--- src/rtl/hazard_controller_pkg.sv ---
// Shared types and constants for the ID-stage hazard sequencer.
package hazard_controller_pkg;

  localparam int          REG_AW   = 5;
  localparam int          NUM_REGS = 32;
  localparam int          CNT_W    = 3;
  localparam logic [4:0]  REG_ZERO = 5'd0;

  // Debug classification of the winning hazard term (highest priority first).
  typedef enum logic [2:0] {
    HZ_NONE,
    HZ_LOAD_USE,
    HZ_RAW_SB,
    HZ_WAW_SB,
    HZ_STRUCT
  } hz_cause_e;

  function automatic logic [NUM_REGS-1:0] reg_onehot(input logic [REG_AW-1:0] r);
    reg_onehot = {{(NUM_REGS-1){1'b0}}, 1'b1} << r;
  endfunction

endpackage

--- src/rtl/hazard_scoreboard.sv ---
// Register scoreboard for outstanding long-latency writes plus in-flight op count.
module hazard_scoreboard
  import hazard_controller_pkg::*;
#(
  parameter int MAX_OUTSTANDING = 2
) (
  input  logic                clk,
  input  logic                rst_n,
  input  logic                issue_i,
  input  logic [REG_AW-1:0]   set_rd_i,
  input  logic                wb_valid_i,
  input  logic [REG_AW-1:0]   wb_rd_i,
  output logic [NUM_REGS-1:0] sb_eff_o,
  output logic [CNT_W-1:0]    pending_o,
  output logic                full_o
);

  logic [NUM_REGS-1:0] sb_q, sb_d;
  logic [CNT_W-1:0]    cnt_q, cnt_d;
  logic [NUM_REGS-1:0] wb_mask, set_mask;
  logic                dec;

  // Next-state for scoreboard and counter; a same-cycle writeback is already visible to readers.
  always_comb begin
    wb_mask  = wb_valid_i ? reg_onehot(wb_rd_i) : '0;
    set_mask = issue_i ? reg_onehot(set_rd_i) : '0;
    sb_eff_o = sb_q & ~wb_mask;
    // Set is applied after clear so a register re-issued in its writeback cycle stays busy.
    sb_d     = (sb_q & ~wb_mask) | set_mask;
    sb_d[0]  = 1'b0;
    // A writeback with nothing in flight is dropped rather than underflowing the count.
    dec      = wb_valid_i & (cnt_q != '0);
    cnt_d    = cnt_q;
    if (issue_i && !dec) cnt_d = cnt_q + 1'b1;
    else if (dec && !issue_i) cnt_d = cnt_q - 1'b1;
    // Capacity check sees the slot freed by a same-cycle writeback.
    full_o   = (cnt_q - CNT_W'(dec)) == CNT_W'(MAX_OUTSTANDING);
  end

  // Scoreboard and in-flight counter state.
  always_ff @(posedge clk or negedge rst_n) begin
    if (!rst_n) begin
      sb_q  <= '0;
      cnt_q <= '0;
    end else begin
      sb_q  <= sb_d;
      cnt_q <= cnt_d;
    end
  end

  assign pending_o = cnt_q;

`ifndef SYNTHESIS
  // A writeback with no outstanding op indicates a broken long-unit handshake.
  always @(posedge clk) begin
    if (rst_n) assert (!(wb_valid_i && cnt_q == '0));
  end
`endif

endmodule

--- src/rtl/hazard_controller.sv ---
// ID-stage hazard sequencer: load-use, scoreboard RAW/WAW, long-unit structural stalls,
// redirect flush priority, stall watchdog and stall-cycle counter.
module hazard_controller
  import hazard_controller_pkg::*;
#(
  parameter int MAX_OUTSTANDING = 2,
  parameter int WDOG_LIMIT      = 200,
  parameter int WDOG_W          = 8,
  parameter int PERF_W          = 32
) (
  input  logic              clk,
  input  logic              rst_n,
  input  logic [4:0]        rs1_id,
  input  logic [4:0]        rs2_id,
  input  logic              rs1_used_id,
  input  logic              rs2_used_id,
  input  logic [4:0]        rd_id,
  input  logic              reg_write_id,
  input  logic              long_id,
  input  logic [4:0]        rd_ex,
  input  logic              mem_read_ex,
  input  logic              branch_taken_ex,
  input  logic              long_busy,
  input  logic              long_wb_valid,
  input  logic [4:0]        long_wb_rd,
  output logic              stall_if,
  output logic              stall_id,
  output logic              flush_id,
  output logic              flush_ex,
  output logic [2:0]        pending_cnt,
  output logic              stall_timeout,
  output logic [PERF_W-1:0] stall_cycles
);

  logic [NUM_REGS-1:0] sb_eff;
  logic                full;
  logic                load_use, raw_sb, waw_sb, struct_hz, hz, issue;
  hz_cause_e           cause;
  logic [4:0]          set_rd;
  logic [WDOG_W-1:0]   wdog_q, wdog_d;
  logic                timeout_q, timeout_d;
  logic [PERF_W-1:0]   perf_q, perf_d;

  assign set_rd = reg_write_id ? rd_id : REG_ZERO;

  hazard_scoreboard #(
    .MAX_OUTSTANDING(MAX_OUTSTANDING)
  ) u_sb (
    .clk       (clk),
    .rst_n     (rst_n),
    .issue_i   (issue),
    .set_rd_i  (set_rd),
    .wb_valid_i(long_wb_valid),
    .wb_rd_i   (long_wb_rd),
    .sb_eff_o  (sb_eff),
    .pending_o (pending_cnt),
    .full_o    (full)
  );

  // Hazard detection and cause classification.
  always_comb begin
    load_use  = mem_read_ex && (rd_ex != REG_ZERO) &&
                ((rs1_used_id && rd_ex == rs1_id) || (rs2_used_id && rd_ex == rs2_id));
    raw_sb    = (rs1_used_id && sb_eff[rs1_id]) || (rs2_used_id && sb_eff[rs2_id]);
    waw_sb    = reg_write_id && (rd_id != REG_ZERO) && sb_eff[rd_id];
    struct_hz = long_id && (long_busy || full);
    cause = HZ_NONE;
    if (load_use)       cause = HZ_LOAD_USE;
    else if (raw_sb)    cause = HZ_RAW_SB;
    else if (waw_sb)    cause = HZ_WAW_SB;
    else if (struct_hz) cause = HZ_STRUCT;
    hz    = (cause != HZ_NONE);
    issue = long_id && !hz && !branch_taken_ex;
  end

  // Stall/flush outputs; a redirect discards the ID instruction so it never stalls.
  always_comb begin
    stall_if = 1'b0;
    stall_id = 1'b0;
    flush_id = 1'b0;
    flush_ex = 1'b0;
    if (branch_taken_ex) begin
      flush_id = 1'b1;
      flush_ex = 1'b1;
    end else if (hz) begin
      stall_if = 1'b1;
      stall_id = 1'b1;
      flush_ex = 1'b1;
    end
  end

  // Watchdog (saturating, consecutive stalls) and wrapping stall-cycle counter next state.
  always_comb begin
    wdog_d = '0;
    if (stall_if) wdog_d = (wdog_q == WDOG_W'(WDOG_LIMIT)) ? wdog_q : wdog_q + 1'b1;
    timeout_d = timeout_q | (wdog_d == WDOG_W'(WDOG_LIMIT));
    perf_d    = stall_if ? perf_q + 1'b1 : perf_q;
  end

  // Watchdog, sticky timeout flag and perf counter state.
  always_ff @(posedge clk or negedge rst_n) begin
    if (!rst_n) begin
      wdog_q    <= '0;
      timeout_q <= 1'b0;
      perf_q    <= '0;
    end else begin
      wdog_q    <= wdog_d;
      timeout_q <= timeout_d;
      perf_q    <= perf_d;
    end
  end

  assign stall_timeout = timeout_q;
  assign stall_cycles  = perf_q;

endmodule

--- config.mk ---
export PLATFORM = ihp-sg13g2
export DESIGN_NAME = hazard_controller
export DESIGN_NICKNAME = d
export VERILOG_FILES = /design/src/rtl/hazard_controller_pkg.sv /design/src/rtl/hazard_scoreboard.sv /design/src/rtl/hazard_controller.sv
export SDC_FILE = /design/constraint.sdc
export NUM_CORES = 1
export LEC_CHECK = 0
export BUFFER_PORTS_ARGS = -buffer_cell sg13g2_buf_2
export CORE_MARGIN = 25
export CORE_UTILIZATION = 60
export DETAILED_ROUTE_END_ITERATION = 16
export PLACE_DENSITY = 0.88
export SLEW_MARGIN = 20
export SYNTH_ARGS = -nofsm -noshare
export SYNTH_HDL_FRONTEND = slang
export SYNTH_SLANG_ARGS = --single-unit
--- constraint.sdc ---
create_clock -name clk -period 5.65 [get_ports clk]
set_clock_uncertainty 0.15 [all_clocks]
set_input_delay 0.8475 -clock clk [delete_from_list [all_inputs] [get_ports clk]]
set_output_delay 0.8475 -clock clk [all_outputs]
set_load 0.05 [all_outputs]
==> impl_metrics.env, run 1 <==
export IMPL_insertion_delay_ns=0.33
export IMPL_clock_path_buffers=2
export IMPL_track_usage_pct=9.74
export IMPL_r2r_cells=12
export IMPL_timing_slew_headroom_pct=82.8
export IMPL_max_cap_violations=0
export IMPL_grt_pass1_wl_um=35200
export IMPL_min_to="stall_cycles[31]"
export IMPL_p_int_uw=1100
export IMPL_yosys_register_bits=75
export IMPL_end_kind="primary output"
export IMPL_seqPwrFrac_pct=56.3
export IMPL_row_count=33
export IMPL_dr_pass1_iters=5
export IMPL_yosys_area_share_xor_xnor_pct=8.04
export IMPL_p_switching_uw=380
export IMPL_routed_wl_um=22800
export IMPL_gp_congestion=0.581
export IMPL_netlist_instances=656
export IMPL_fp_dieH_um=176
export IMPL_cts_sinks=75
export IMPL_avgSynthCellArea_um2=14.6
export IMPL_timing_rr_start="u_sb.sb_q[31]"
export IMPL_synth_warnings=1
export IMPL_initial_core_util_pct=61.0
export IMPL_num_io_pins=75
export IMPL_synth_cell_types=36
export IMPL_via_count=5484
export IMPL_htree_levels=4
export IMPL_cp_slowest_cell="nand3_1"
export IMPL_final_cell_mix="dfrbpq_1, buf_2, nand3_1"
export IMPL_finalCriticalPeriod_ns=4.01
export IMPL_worstHoldStart="stall_cycles[31]"
export IMPL_whs_path_depth=1
export IMPL_die_area_um2=31100
export IMPL_cp_start_kind="input pin"
export IMPL_p_clk_share_pct=24.3
export IMPL_report_final_slew_viol_count=0
export IMPL_hold_viol=0
export IMPL_p_leak_uw=0.390
export IMPL_path_max_fanout=8
export IMPL_r2r_end="stall_cycles[14]"
export IMPL_synthMuxAreaShare_pct=0.796
export IMPL_cts_hold_buf=0
export IMPL_cp_required_ns=4.65
export IMPL_power_density_nw_per_um2=143
export IMPL_setup_viol=0
export IMPL_ant_nets=0
export IMPL_area_growth_synth_to_final_pct=8.55
export IMPL_busiest_layer="Metal2"
export IMPL_route_detailed_drc=0
export IMPL_metal3_usage_pct=14.1
export IMPL_dieWidth_um=176
export IMPL_drt_iter0_markers=422
export IMPL_synth_comb_area_leader="simple AND/OR/NAND/NOR gates"
export IMPL_rsz0062_at_grt="no"
export IMPL_ys_seq_area_share_pct=38.4
export IMPL_cts_setup_buffers=0
export IMPL_cp_cell_sequence="buf_2 > nor2b_2 > buf_1 > buf_1 > nand3_1 > a22oi_1 > nor4_1 > a221oi_1 > a22oi_1 > nor4_2 > or2_1 > inv_1 > buf_2"
export IMPL_floorplan_core_area_um2=15700
export IMPL_post_cts_resized=0
export IMPL_hp_class="reg -> reg"
export IMPL_synthFlopType="dfrbpq_1"
export IMPL_synth_simple_gate_area_share_pct=32.5
export IMPL_cp_arrival_ns=3.02
export IMPL_drive_gt1_share_pct=13.9
export IMPL_tns_ns=0
export IMPL_antenna_found_initial=0
export IMPL_antennaDiodeCount=0
export IMPL_synth_compound_area_share_pct=11.7
export IMPL_max_freq_ghz=0.249
export IMPL_power_switching_share_pct=25.6
export IMPL_hpwlAfterDp_um=18000
export IMPL_final_common_cell="dfrbpq_1"
export IMPL_portBuffers=74
export IMPL_grt_overflow_total=0
export IMPL_post_route_period_util_pct=71.0
export IMPL_metal4_usage_pct=0.864
export IMPL_worst_hold_slack_ns=0.129
export IMPL_rrSetupSlack_ns=3.34
export IMPL_first_global_vias=5274
export IMPL_vias_per_cell=7.25
export IMPL_grt_max_degree=17
export IMPL_cts_root_buf="buf_4"
export IMPL_clk_pin_slew_ns=0.03
export IMPL_combPwrFrac_pct=19.4
export IMPL_cts_tree="built"
export IMPL_drv_fanout=1
export IMPL_finalNetCount=788
export IMPL_taps=0
export IMPL_numCtsBuffers=17
export IMPL_slowest_delay_ns=0.27
export IMPL_use_metal2_pct=25.1
export IMPL_tightest_slew_ns=0.431
export IMPL_status="finished, violations left"
export IMPL_syn_num_nets=691
export IMPL_critPathKind="in -> out"
export IMPL_violations="max-fanout violations"
export IMPL_synth_area_um2=9570
export IMPL_wire_per_inst_um=30.2
export IMPL_peakVddDrop_mv=2.22
==> synth_stat cells, types with 4 or more instances <==
library cell	count	area share (%)
nor2b_1	14	1.3
a221oi_1	12	1.8
nor3_1	28	2.7
xnor2_1	17	2.6
a22oi_1	13	1.5
and2_1	28	2.7
buf_4	6	0.91
nor2_1	30	2.3
dfrbpq_1	75	38
a21o_1	6	0.80
buf_8	8	2.0
or4_1	4	0.61
nand4_1	39	4.4
and4_1	5	0.76
o21ai_1	43	4.1
nor4_1	15	1.7
inv_1	29	1.6
xor2_1	36	5.5
nand2_1	66	5.0
nand3_1	70	6.6
buf_2	7	0.66
buf_1	22	1.7
nand2b_1	10	0.95
a21oi_1	36	3.4
and3_1	13	1.7
==> metal layers <==
layer	share of wire, %	wire [µm]
Metal3	41	9250
Metal2	49	11200
Metal4	9.4	2150
Metal5	1.1	250
==> kinds of logic (layout without fill, tap and decap cells) <==
kind of cell           Yosys count  after routing
XOR/XNOR                        53             53
multiplexers                     4              4
AND/OR/NAND/NOR                335            335
buffers and inverters           78            178
AO/OA/AOI/OAI                  111            111
flip-flops                      75             75
==> power groups by stage <==
| stage | sequential (µW) | clock [µW] | combinational [µW] |
|---|---|---|---|
| 6_report | 835 | 360 | 287 |
| 2_1_floorplan | 913 | 0 | 123 |
| 4_1_cts | 834 | 366 | 287 |
| 5_1_grt | 840 | 388 | 306 |
| 3_3_place_gp | 838 | 0 | 279 |
| 3_5_place_dp | 841 | 0 | 286 |
==> area by class of cell <==
| type | instances | area, µm² |
|---|---|---|
| clock buffers | 17 | 392 |
| fillers | 751 | 5300 |
| flip-flops and latches | 75 | 3670 |
| repair buffers | 124 | 1030 |
| inverters | 32 | 180 |
| clock inverters | 5 | 27.2 |
| multi-input cells | 503 | 5080 |
==> sequential cells by signal, indices dropped and copies added (netlist names) <==
signal	cells
stall_cycles	32
u_sb.sb_q	31
wdog_q	8
u_sb.pending_o	3
stall_timeout	1
==> worst max-delay path: cells and delay by family <==
family / cells / cell delay, ns
AO/OA/AOI/OAI: 3 / 0.55
buffers and inverters: 5 / 0.73
AND/OR/NAND/NOR: 5 / 0.88
==> stage by stage <==
stage / setup WS, ns / instance area, µm² / total power [µW] / std cells / util, %
finish: 1.64 / 10400 / 1480 / 756 / 66.2
global route: 1.51 / 10400 / 1530 / 756 / 66.2
CTS: 1.70 / 10400 / 1490 / 756 / 66.2
detailed placement: 1.70 / 9970 / 1130 / 734 / 63.5
global placement: 1.84 / 9970 / 1120 / 734 / 63.5
floorplan: 2.12 / 9570 / 1040 / 656 / -
==> worst max-delay path by stage <==
| stage | from | end | slack, ns | cells after the start |
|---|---|---|---|---|
| after CTS | long_wb_valid | stall_if | 1.70 | 13 |
| after detailed placement | long_wb_valid | stall_if | 1.70 | 13 |
| final | long_wb_valid | stall_if | 1.64 | 13 |
| after global placement | long_wb_valid | stall_if | 1.84 | 13 |
| after floorplan | long_wb_valid | stall_if | 2.12 | 14 |
| after global routing | long_wb_valid | stall_if | 1.51 | 13 |
Note: power is estimated with default switching activity, not from simulation.
==> inputs of run 2 (changes only) <==
CORE_UTILIZATION = 59   (was 60)
PLACE_DENSITY = 0.87   (was 0.88)
clock period = 4.03 ns   (was 5.65 ns; I/O delays follow)
==> impl_metrics.env, run 2 (synthesized netlist as in run 1, its figures left out) <==
export IMPL_combPwrFrac_pct=19.6
export IMPL_wire_per_inst_um=30.2
export IMPL_largest_reg_flops=32
export IMPL_antennaDiodeCount=0
export IMPL_grt_overflow_total=0
export IMPL_dr_pass1_iters=5
export IMPL_finalNetCount=788
export IMPL_rsz0062_at_grt="no"
export IMPL_place_area_um2=9970
export IMPL_p_leak_uw=0.391
export IMPL_timing_slew_headroom_pct=82.2
export IMPL_cts_hold_buf=0
export IMPL_worst_hold_slack_ns=0.137
export IMPL_rrSetupSlack_ns=1.65
export IMPL_drt_iter0_markers=477
export IMPL_end_kind="primary output"
export IMPL_clock_path_buffers=2
export IMPL_ant_nets=0
export IMPL_setup_viol=0
export IMPL_cp_start_kind="input pin"
export IMPL_drive_gt1_share_pct=13.9
export IMPL_route_detailed_drc=0
export IMPL_power_switching_share_pct=25.4
export IMPL_fp_dieH_um=177
export IMPL_post_cts_resized=0
export IMPL_dp_slack_ns=0.491
export IMPL_hold_viol=0
export IMPL_clk_pin_slew_ns=0.03
export IMPL_initial_core_util_pct=60.5
export IMPL_cts_setup_buffers=0
export IMPL_critPathKind="in -> out"
export IMPL_vias_per_cell=7.34
export IMPL_final_cell_mix="dfrbpq_1, buf_2, nand3_1"
export IMPL_htree_levels=4
export IMPL_whs_path_depth=1
export IMPL_path_buf_inv=4
export IMPL_cts_root_buf="buf_4"
export IMPL_setup_ws_ns=0.420
export IMPL_cp_required_ns=3.28
export IMPL_route_metal4_wl_um=2660
export IMPL_post_route_period_util_pct=89.6
export IMPL_hp_class="reg -> reg"
export IMPL_crit_top_cell="buf_2"
export IMPL_path_max_fanout=8
export IMPL_timing_rr_start="u_sb.sb_q[8]"
export IMPL_portBuffers=74
export IMPL_die_area_um2=31500
export IMPL_p_switching_uw=525
export IMPL_report_final_slew_viol_count=0
export IMPL_cp_slowest_cell="nor2b_1"
export IMPL_dieWidth_um=177
export IMPL_track_usage_pct=9.68
export IMPL_max_cap_violations=0
export IMPL_power_density_nw_per_um2=199
export IMPL_min_to="stall_cycles[31]"
export IMPL_first_global_vias=5181
export IMPL_insertion_delay_ns=0.33
export IMPL_metal3_wirelength_um=9440
export IMPL_slowest_delay_ns=0.40
export IMPL_tightest_slew_ns=0.446
export IMPL_r2r_cells=10
export IMPL_drv_fanout=1
export IMPL_peakVddDrop_mv=6.89
export IMPL_row_count=33
export IMPL_floorplan_core_area_um2=15800
export IMPL_hpwlAfterDp_um=18200
export IMPL_via_count=5548
export IMPL_antenna_found_initial=0
export IMPL_violations="max-fanout violations"
export IMPL_tns_ns=0
export IMPL_cp_arrival_ns=2.86
export IMPL_num_io_pins=75
export IMPL_p_clk_share_pct=23.9
export IMPL_final_common_cell="dfrbpq_1"
export IMPL_routed_wl_um=22800
export IMPL_r2r_end="u_sb.sb_q[2]"
export IMPL_finalCriticalPeriod_ns=3.61
export IMPL_gp_congestion=0.625
export IMPL_area_growth_synth_to_final_pct=8.55
export IMPL_grt_pass1_wl_um=35100
export IMPL_dp_cells=734
export IMPL_seqPwrFrac_pct=56.5
export IMPL_cts_sinks=75
export IMPL_worstHoldStart="stall_cycles[31]"
export IMPL_cp_cell_sequence="buf_2 > buf_1 > nor2b_1 > nand4_1 > a21oi_1 > nor4_1 > a221oi_1 > a22oi_1 > nor4_2 > or2_1 > inv_1 > buf_2"
export IMPL_p_int_uw=1540
export IMPL_grt_max_degree=17
export IMPL_status="finished, violations left"
export IMPL_drt_metal2_wl_um=10500
export IMPL_numCtsBuffers=17
export IMPL_cts_tree="built"
export IMPL_stdcell_area_um2=10400
export IMPL_fin_cells=756
export IMPL_fill_cells=812
export IMPL_taps=0
export IMPL_critPathTopFamily="simple AND/OR/NAND/NOR gates"
export IMPL_max_freq_ghz=0.277
## run 2: cell counts in the layout (fill, tap and decap cells not counted)
Identical to the previous run, type by type.
## run 2: layer usage
| layer | up-vias | global-route usage (%) | part of all wire, % |
|---|---|---|---|
| Metal1 | 2573 | - | - |
| Metal3 | 453 | 14.1 | 41 |
| Metal4 | 30 | 0.915 | 12 |
| Metal2 | 2492 | 24.9 | 46 |
| Metal5 | - | 0.157 | 1.1 |
## run 2: final cells by class
cell class,count,area [µm²],share of cell area [%]
Multi-Input combinational cell,503,5080,48.9
Clock inverter,5,27.2,0.262
Timing Repair Buffer,124,1030,9.96
Inverter,32,180,1.73
Sequential cell,75,3670,35.4
Clock buffer,17,392,3.77
## run 2: power groups by stage
stage	logic, µW	clock network (µW)	registers, µW
floorplan	172	0	1280
finish	406	495	1170
detailed placement	403	0	1180
global placement	394	0	1170
CTS	405	503	1170
global route	434	531	1180
## run 2: worst max path at each step
stage | from | endpoint | slack (ns) | depth (start not counted)
final | long_wb_rd[1] | stall_if | 0.42 | 12
after floorplan | long_wb_valid | stall_if | 0.98 | 14
after detailed placement | long_wb_rd[1] | stall_id | 0.49 | 12
after global routing | long_wb_rd[1] | stall_id | 0.17 | 12
after CTS | long_wb_rd[1] | stall_id | 0.47 | 12
after global placement | long_wb_rd[1] | stall_if | 0.64 | 12
## run 2: through the flow
step           utilization, %  power (µW)
2_1_floorplan               -        1450
3_3_place_gp             63.1        1570
3_5_place_dp             63.1        1580
4_1_cts                  65.7        2080
5_1_grt                  65.7        2140
6_report                 65.7        2070
## run 2: worst reg2reg max path: cells and delay by family (launching register included)
kind | cells | stage delay, ns
AND/OR/NAND/NOR | 4 | 0.84
AO/OA/AOI/OAI | 5 | 0.79
flip-flops | 1 | 0.23
buffers and inverters | 1 | 0.20
==> inputs of run 3 (changes only) <==
ABC_AREA = 1   (was unset)
PLACE_DENSITY = 0.88   (was 0.87)
SKIP_LAST_GASP = 1   (was unset)
==> impl_metrics.env, run 3 <==
export IMPL_status="finished, violations left"
export IMPL_violations="max-fanout violations"
export IMPL_metal3_wirelength_um=9150
export IMPL_report_final_slew_viol_count=0
export IMPL_fp_dieH_um=172
export IMPL_portBuffers=74
export IMPL_p_leak_uw=0.316
export IMPL_peakVddDrop_mv=4.29
export IMPL_tns_ns=0
export IMPL_hp_class="reg -> reg"
export IMPL_numCtsBuffers=17
export IMPL_post_cts_resized=0
export IMPL_synth_compound_area_share_pct=6.41
export IMPL_initial_core_util_pct=61.9
export IMPL_vias_per_cell=6.55
export IMPL_synth_top_area_share_pct=41.7
export IMPL_antennaDiodeCount=0
export IMPL_taps=0
export IMPL_clk_pin_slew_ns=0.03
export IMPL_dr_pass1_iters=5
export IMPL_synthFlopType="dfrbpq_1"
export IMPL_dieWidth_um=172
export IMPL_end_kind="primary output"
export IMPL_fill_cells=704
export IMPL_synth_top_cells_by_area="dfrbpq_1, nand2_1, nand3_1"
export IMPL_finish_utilization_pct=70.0
export IMPL_finalCriticalPeriod_ns=3.49
export IMPL_path_buf_inv=5
export IMPL_rrSetupSlack_ns=1.02
export IMPL_final_common_cell="nand2_1"
export IMPL_route_detailed_drc=0
export IMPL_hold_viol=0
export IMPL_route_metal4_wl_um=2240
export IMPL_yosysMostFrequentCell="nand2_1"
export IMPL_cp_required_ns=3.28
export IMPL_yosysTopAreaCell="dfrbpq_1"
export IMPL_num_io_pins=75
export IMPL_clock_path_buffers=2
export IMPL_power_density_nw_per_um2=203
export IMPL_power_uw=2020
export IMPL_synth_simple_gate_area_share_pct=39.3
export IMPL_synthMuxAreaShare_pct=0.206
export IMPL_setup_viol=0
export IMPL_cp_startpoint="long_wb_valid"
export IMPL_path_max_fanout=8
export IMPL_synth_common_cells="nand2_1, nand3_1, inv_1, nor2_1, dfrbpq_1"
export IMPL_r2r_cells=15
export IMPL_cts_tree="built"
export IMPL_drive_gt1_share_pct=12.5
export IMPL_timing_rr_start="stall_cycles[1]"
export IMPL_drv_fanout=1
export IMPL_insertion_delay_ns=0.33
export IMPL_first_global_vias=5063
export IMPL_critPathTopFamily="simple AND/OR/NAND/NOR gates"
export IMPL_finalNetCount=834
export IMPL_grt_pass1_wl_um=32800
export IMPL_synth_warnings=1
export IMPL_critPathKind="in -> out"
export IMPL_drt_iter0_markers=446
export IMPL_gp_congestion=0.548
export IMPL_htree_levels=4
export IMPL_cts_root_buf="buf_4"
export IMPL_die_area_um2=29600
export IMPL_ys_seq_area_share_pct=41.7
export IMPL_min_to="stall_cycles[31]"
export IMPL_wire_per_inst_um=26.5
export IMPL_final_cell_mix="nand2_1, nand3_1, inv_1"
export IMPL_antenna_found_initial=0
export IMPL_hpwlAfterDp_um=16800
export IMPL_area_growth_synth_to_final_pct=13.1
export IMPL_drt_metal2_wl_um=9810
export IMPL_dp_slack_ns=0.654
export IMPL_cp_start_kind="input pin"
export IMPL_tightest_slew_ns=0.391
export IMPL_via_count=5255
export IMPL_synth_comb_area_leader="simple AND/OR/NAND/NOR gates"
export IMPL_avgSynthCellArea_um2=12.7
export IMPL_cts_hold_buf=0
export IMPL_worstHoldStart="stall_cycles[31]"
export IMPL_post_route_period_util_pct=86.7
export IMPL_yosys_register_bits=75
export IMPL_row_count=31
export IMPL_crit_top_cell="nand3_1"
export IMPL_cp_cell_sequence="buf_2 > inv_1 > nor2_1 > buf_1 > nand3_1 > nand3_1 > nand2_1 > nor2_1 > nand2_1 > nand3_1 > nand3_1 > nor2b_1 > nor2_1 > a21oi_1 > buf_1 > buf_2"
export IMPL_slowest_delay_ns=0.27
export IMPL_floorplan_core_area_um2=14200
export IMPL_synth_area_um2=8810
export IMPL_whs_path_depth=1
export IMPL_ant_nets=0
export IMPL_timing_slew_headroom_pct=84.4
export IMPL_cts_sinks=75
export IMPL_setup_ws_ns=0.537
export IMPL_cts_setup_buffers=0
export IMPL_grt_max_degree=17
export IMPL_netlist_instances=696
export IMPL_grt_overflow_total=0
export IMPL_rsz0062_at_grt="no"
export IMPL_r2r_end="stall_cycles[30]"
export IMPL_yosys_area_share_xor_xnor_pct=5.11
export IMPL_cp_arrival_ns=2.74
export IMPL_synth_cell_types=26
export IMPL_syn_num_nets=731
export IMPL_max_cap_violations=0
export IMPL_largest_reg_flops=32
export IMPL_cp_slowest_cell="a21oi_1"
export IMPL_track_usage_pct=9.73
export IMPL_max_freq_ghz=0.286
export IMPL_routed_wl_um=21200
==> run 3: cells by family after synthesis <==
logic type | Yosys count
AO/OA/AOI/OAI | 59
XOR/XNOR | 31
AND/OR/NAND/NOR | 423
buffers and inverters | 107
multiplexers | 1
flip-flops | 75
==> run 3: worst max-delay path by stage <==
stage                     cells after the start  slack [ns]  endpoint
after global placement                       16        0.74  stall_if
after global routing                         16        0.36  stall_if
after CTS                                    16        0.59  stall_if
after floorplan                              15        1.11  stall_if
after detailed placement                     16        0.65  stall_if
final                                        16        0.54  stall_if
==> run 3: where the power goes <==
group	internal (µW)	switching [µW]
Clock	302	195
Combinational	115	267
Sequential	1100	40.4
Total	1520	503
==> run 3: per-layer routing <==
| layer | global-route usage [%] | vias up | share of wire, % |
|---|---|---|---|
| Metal5 | 0.0242 | - | 0.20 |
| Metal4 | 1.53 | 8 | 11 |
| Metal3 | 14.6 | 365 | 43 |
| Metal2 | 24.0 | 2360 | 46 |
| Metal1 | - | 2522 | - |
==> run 3: area by class of cell <==
cell class | instances | area [µm²] | share of cell area [%]
multi-input cells | 514 | 4490 | 45.1
flip-flops and latches | 75 | 3670 | 36.9
repair buffers | 111 | 940 | 9.44
inverters | 80 | 435 | 4.37
clock buffers | 17 | 392 | 3.93
clock inverters | 5 | 27.2 | 0.273
==> run 3: through the flow <==
stage               std cells  area [µm²]  hold slack, ns
floorplan                 696        8810           0.139
global placement          780        9540           0.120
detailed placement        780        9540           0.124
CTS                       802        9960           0.136
global route              802        9960           0.154
finish                    802        9960           0.135
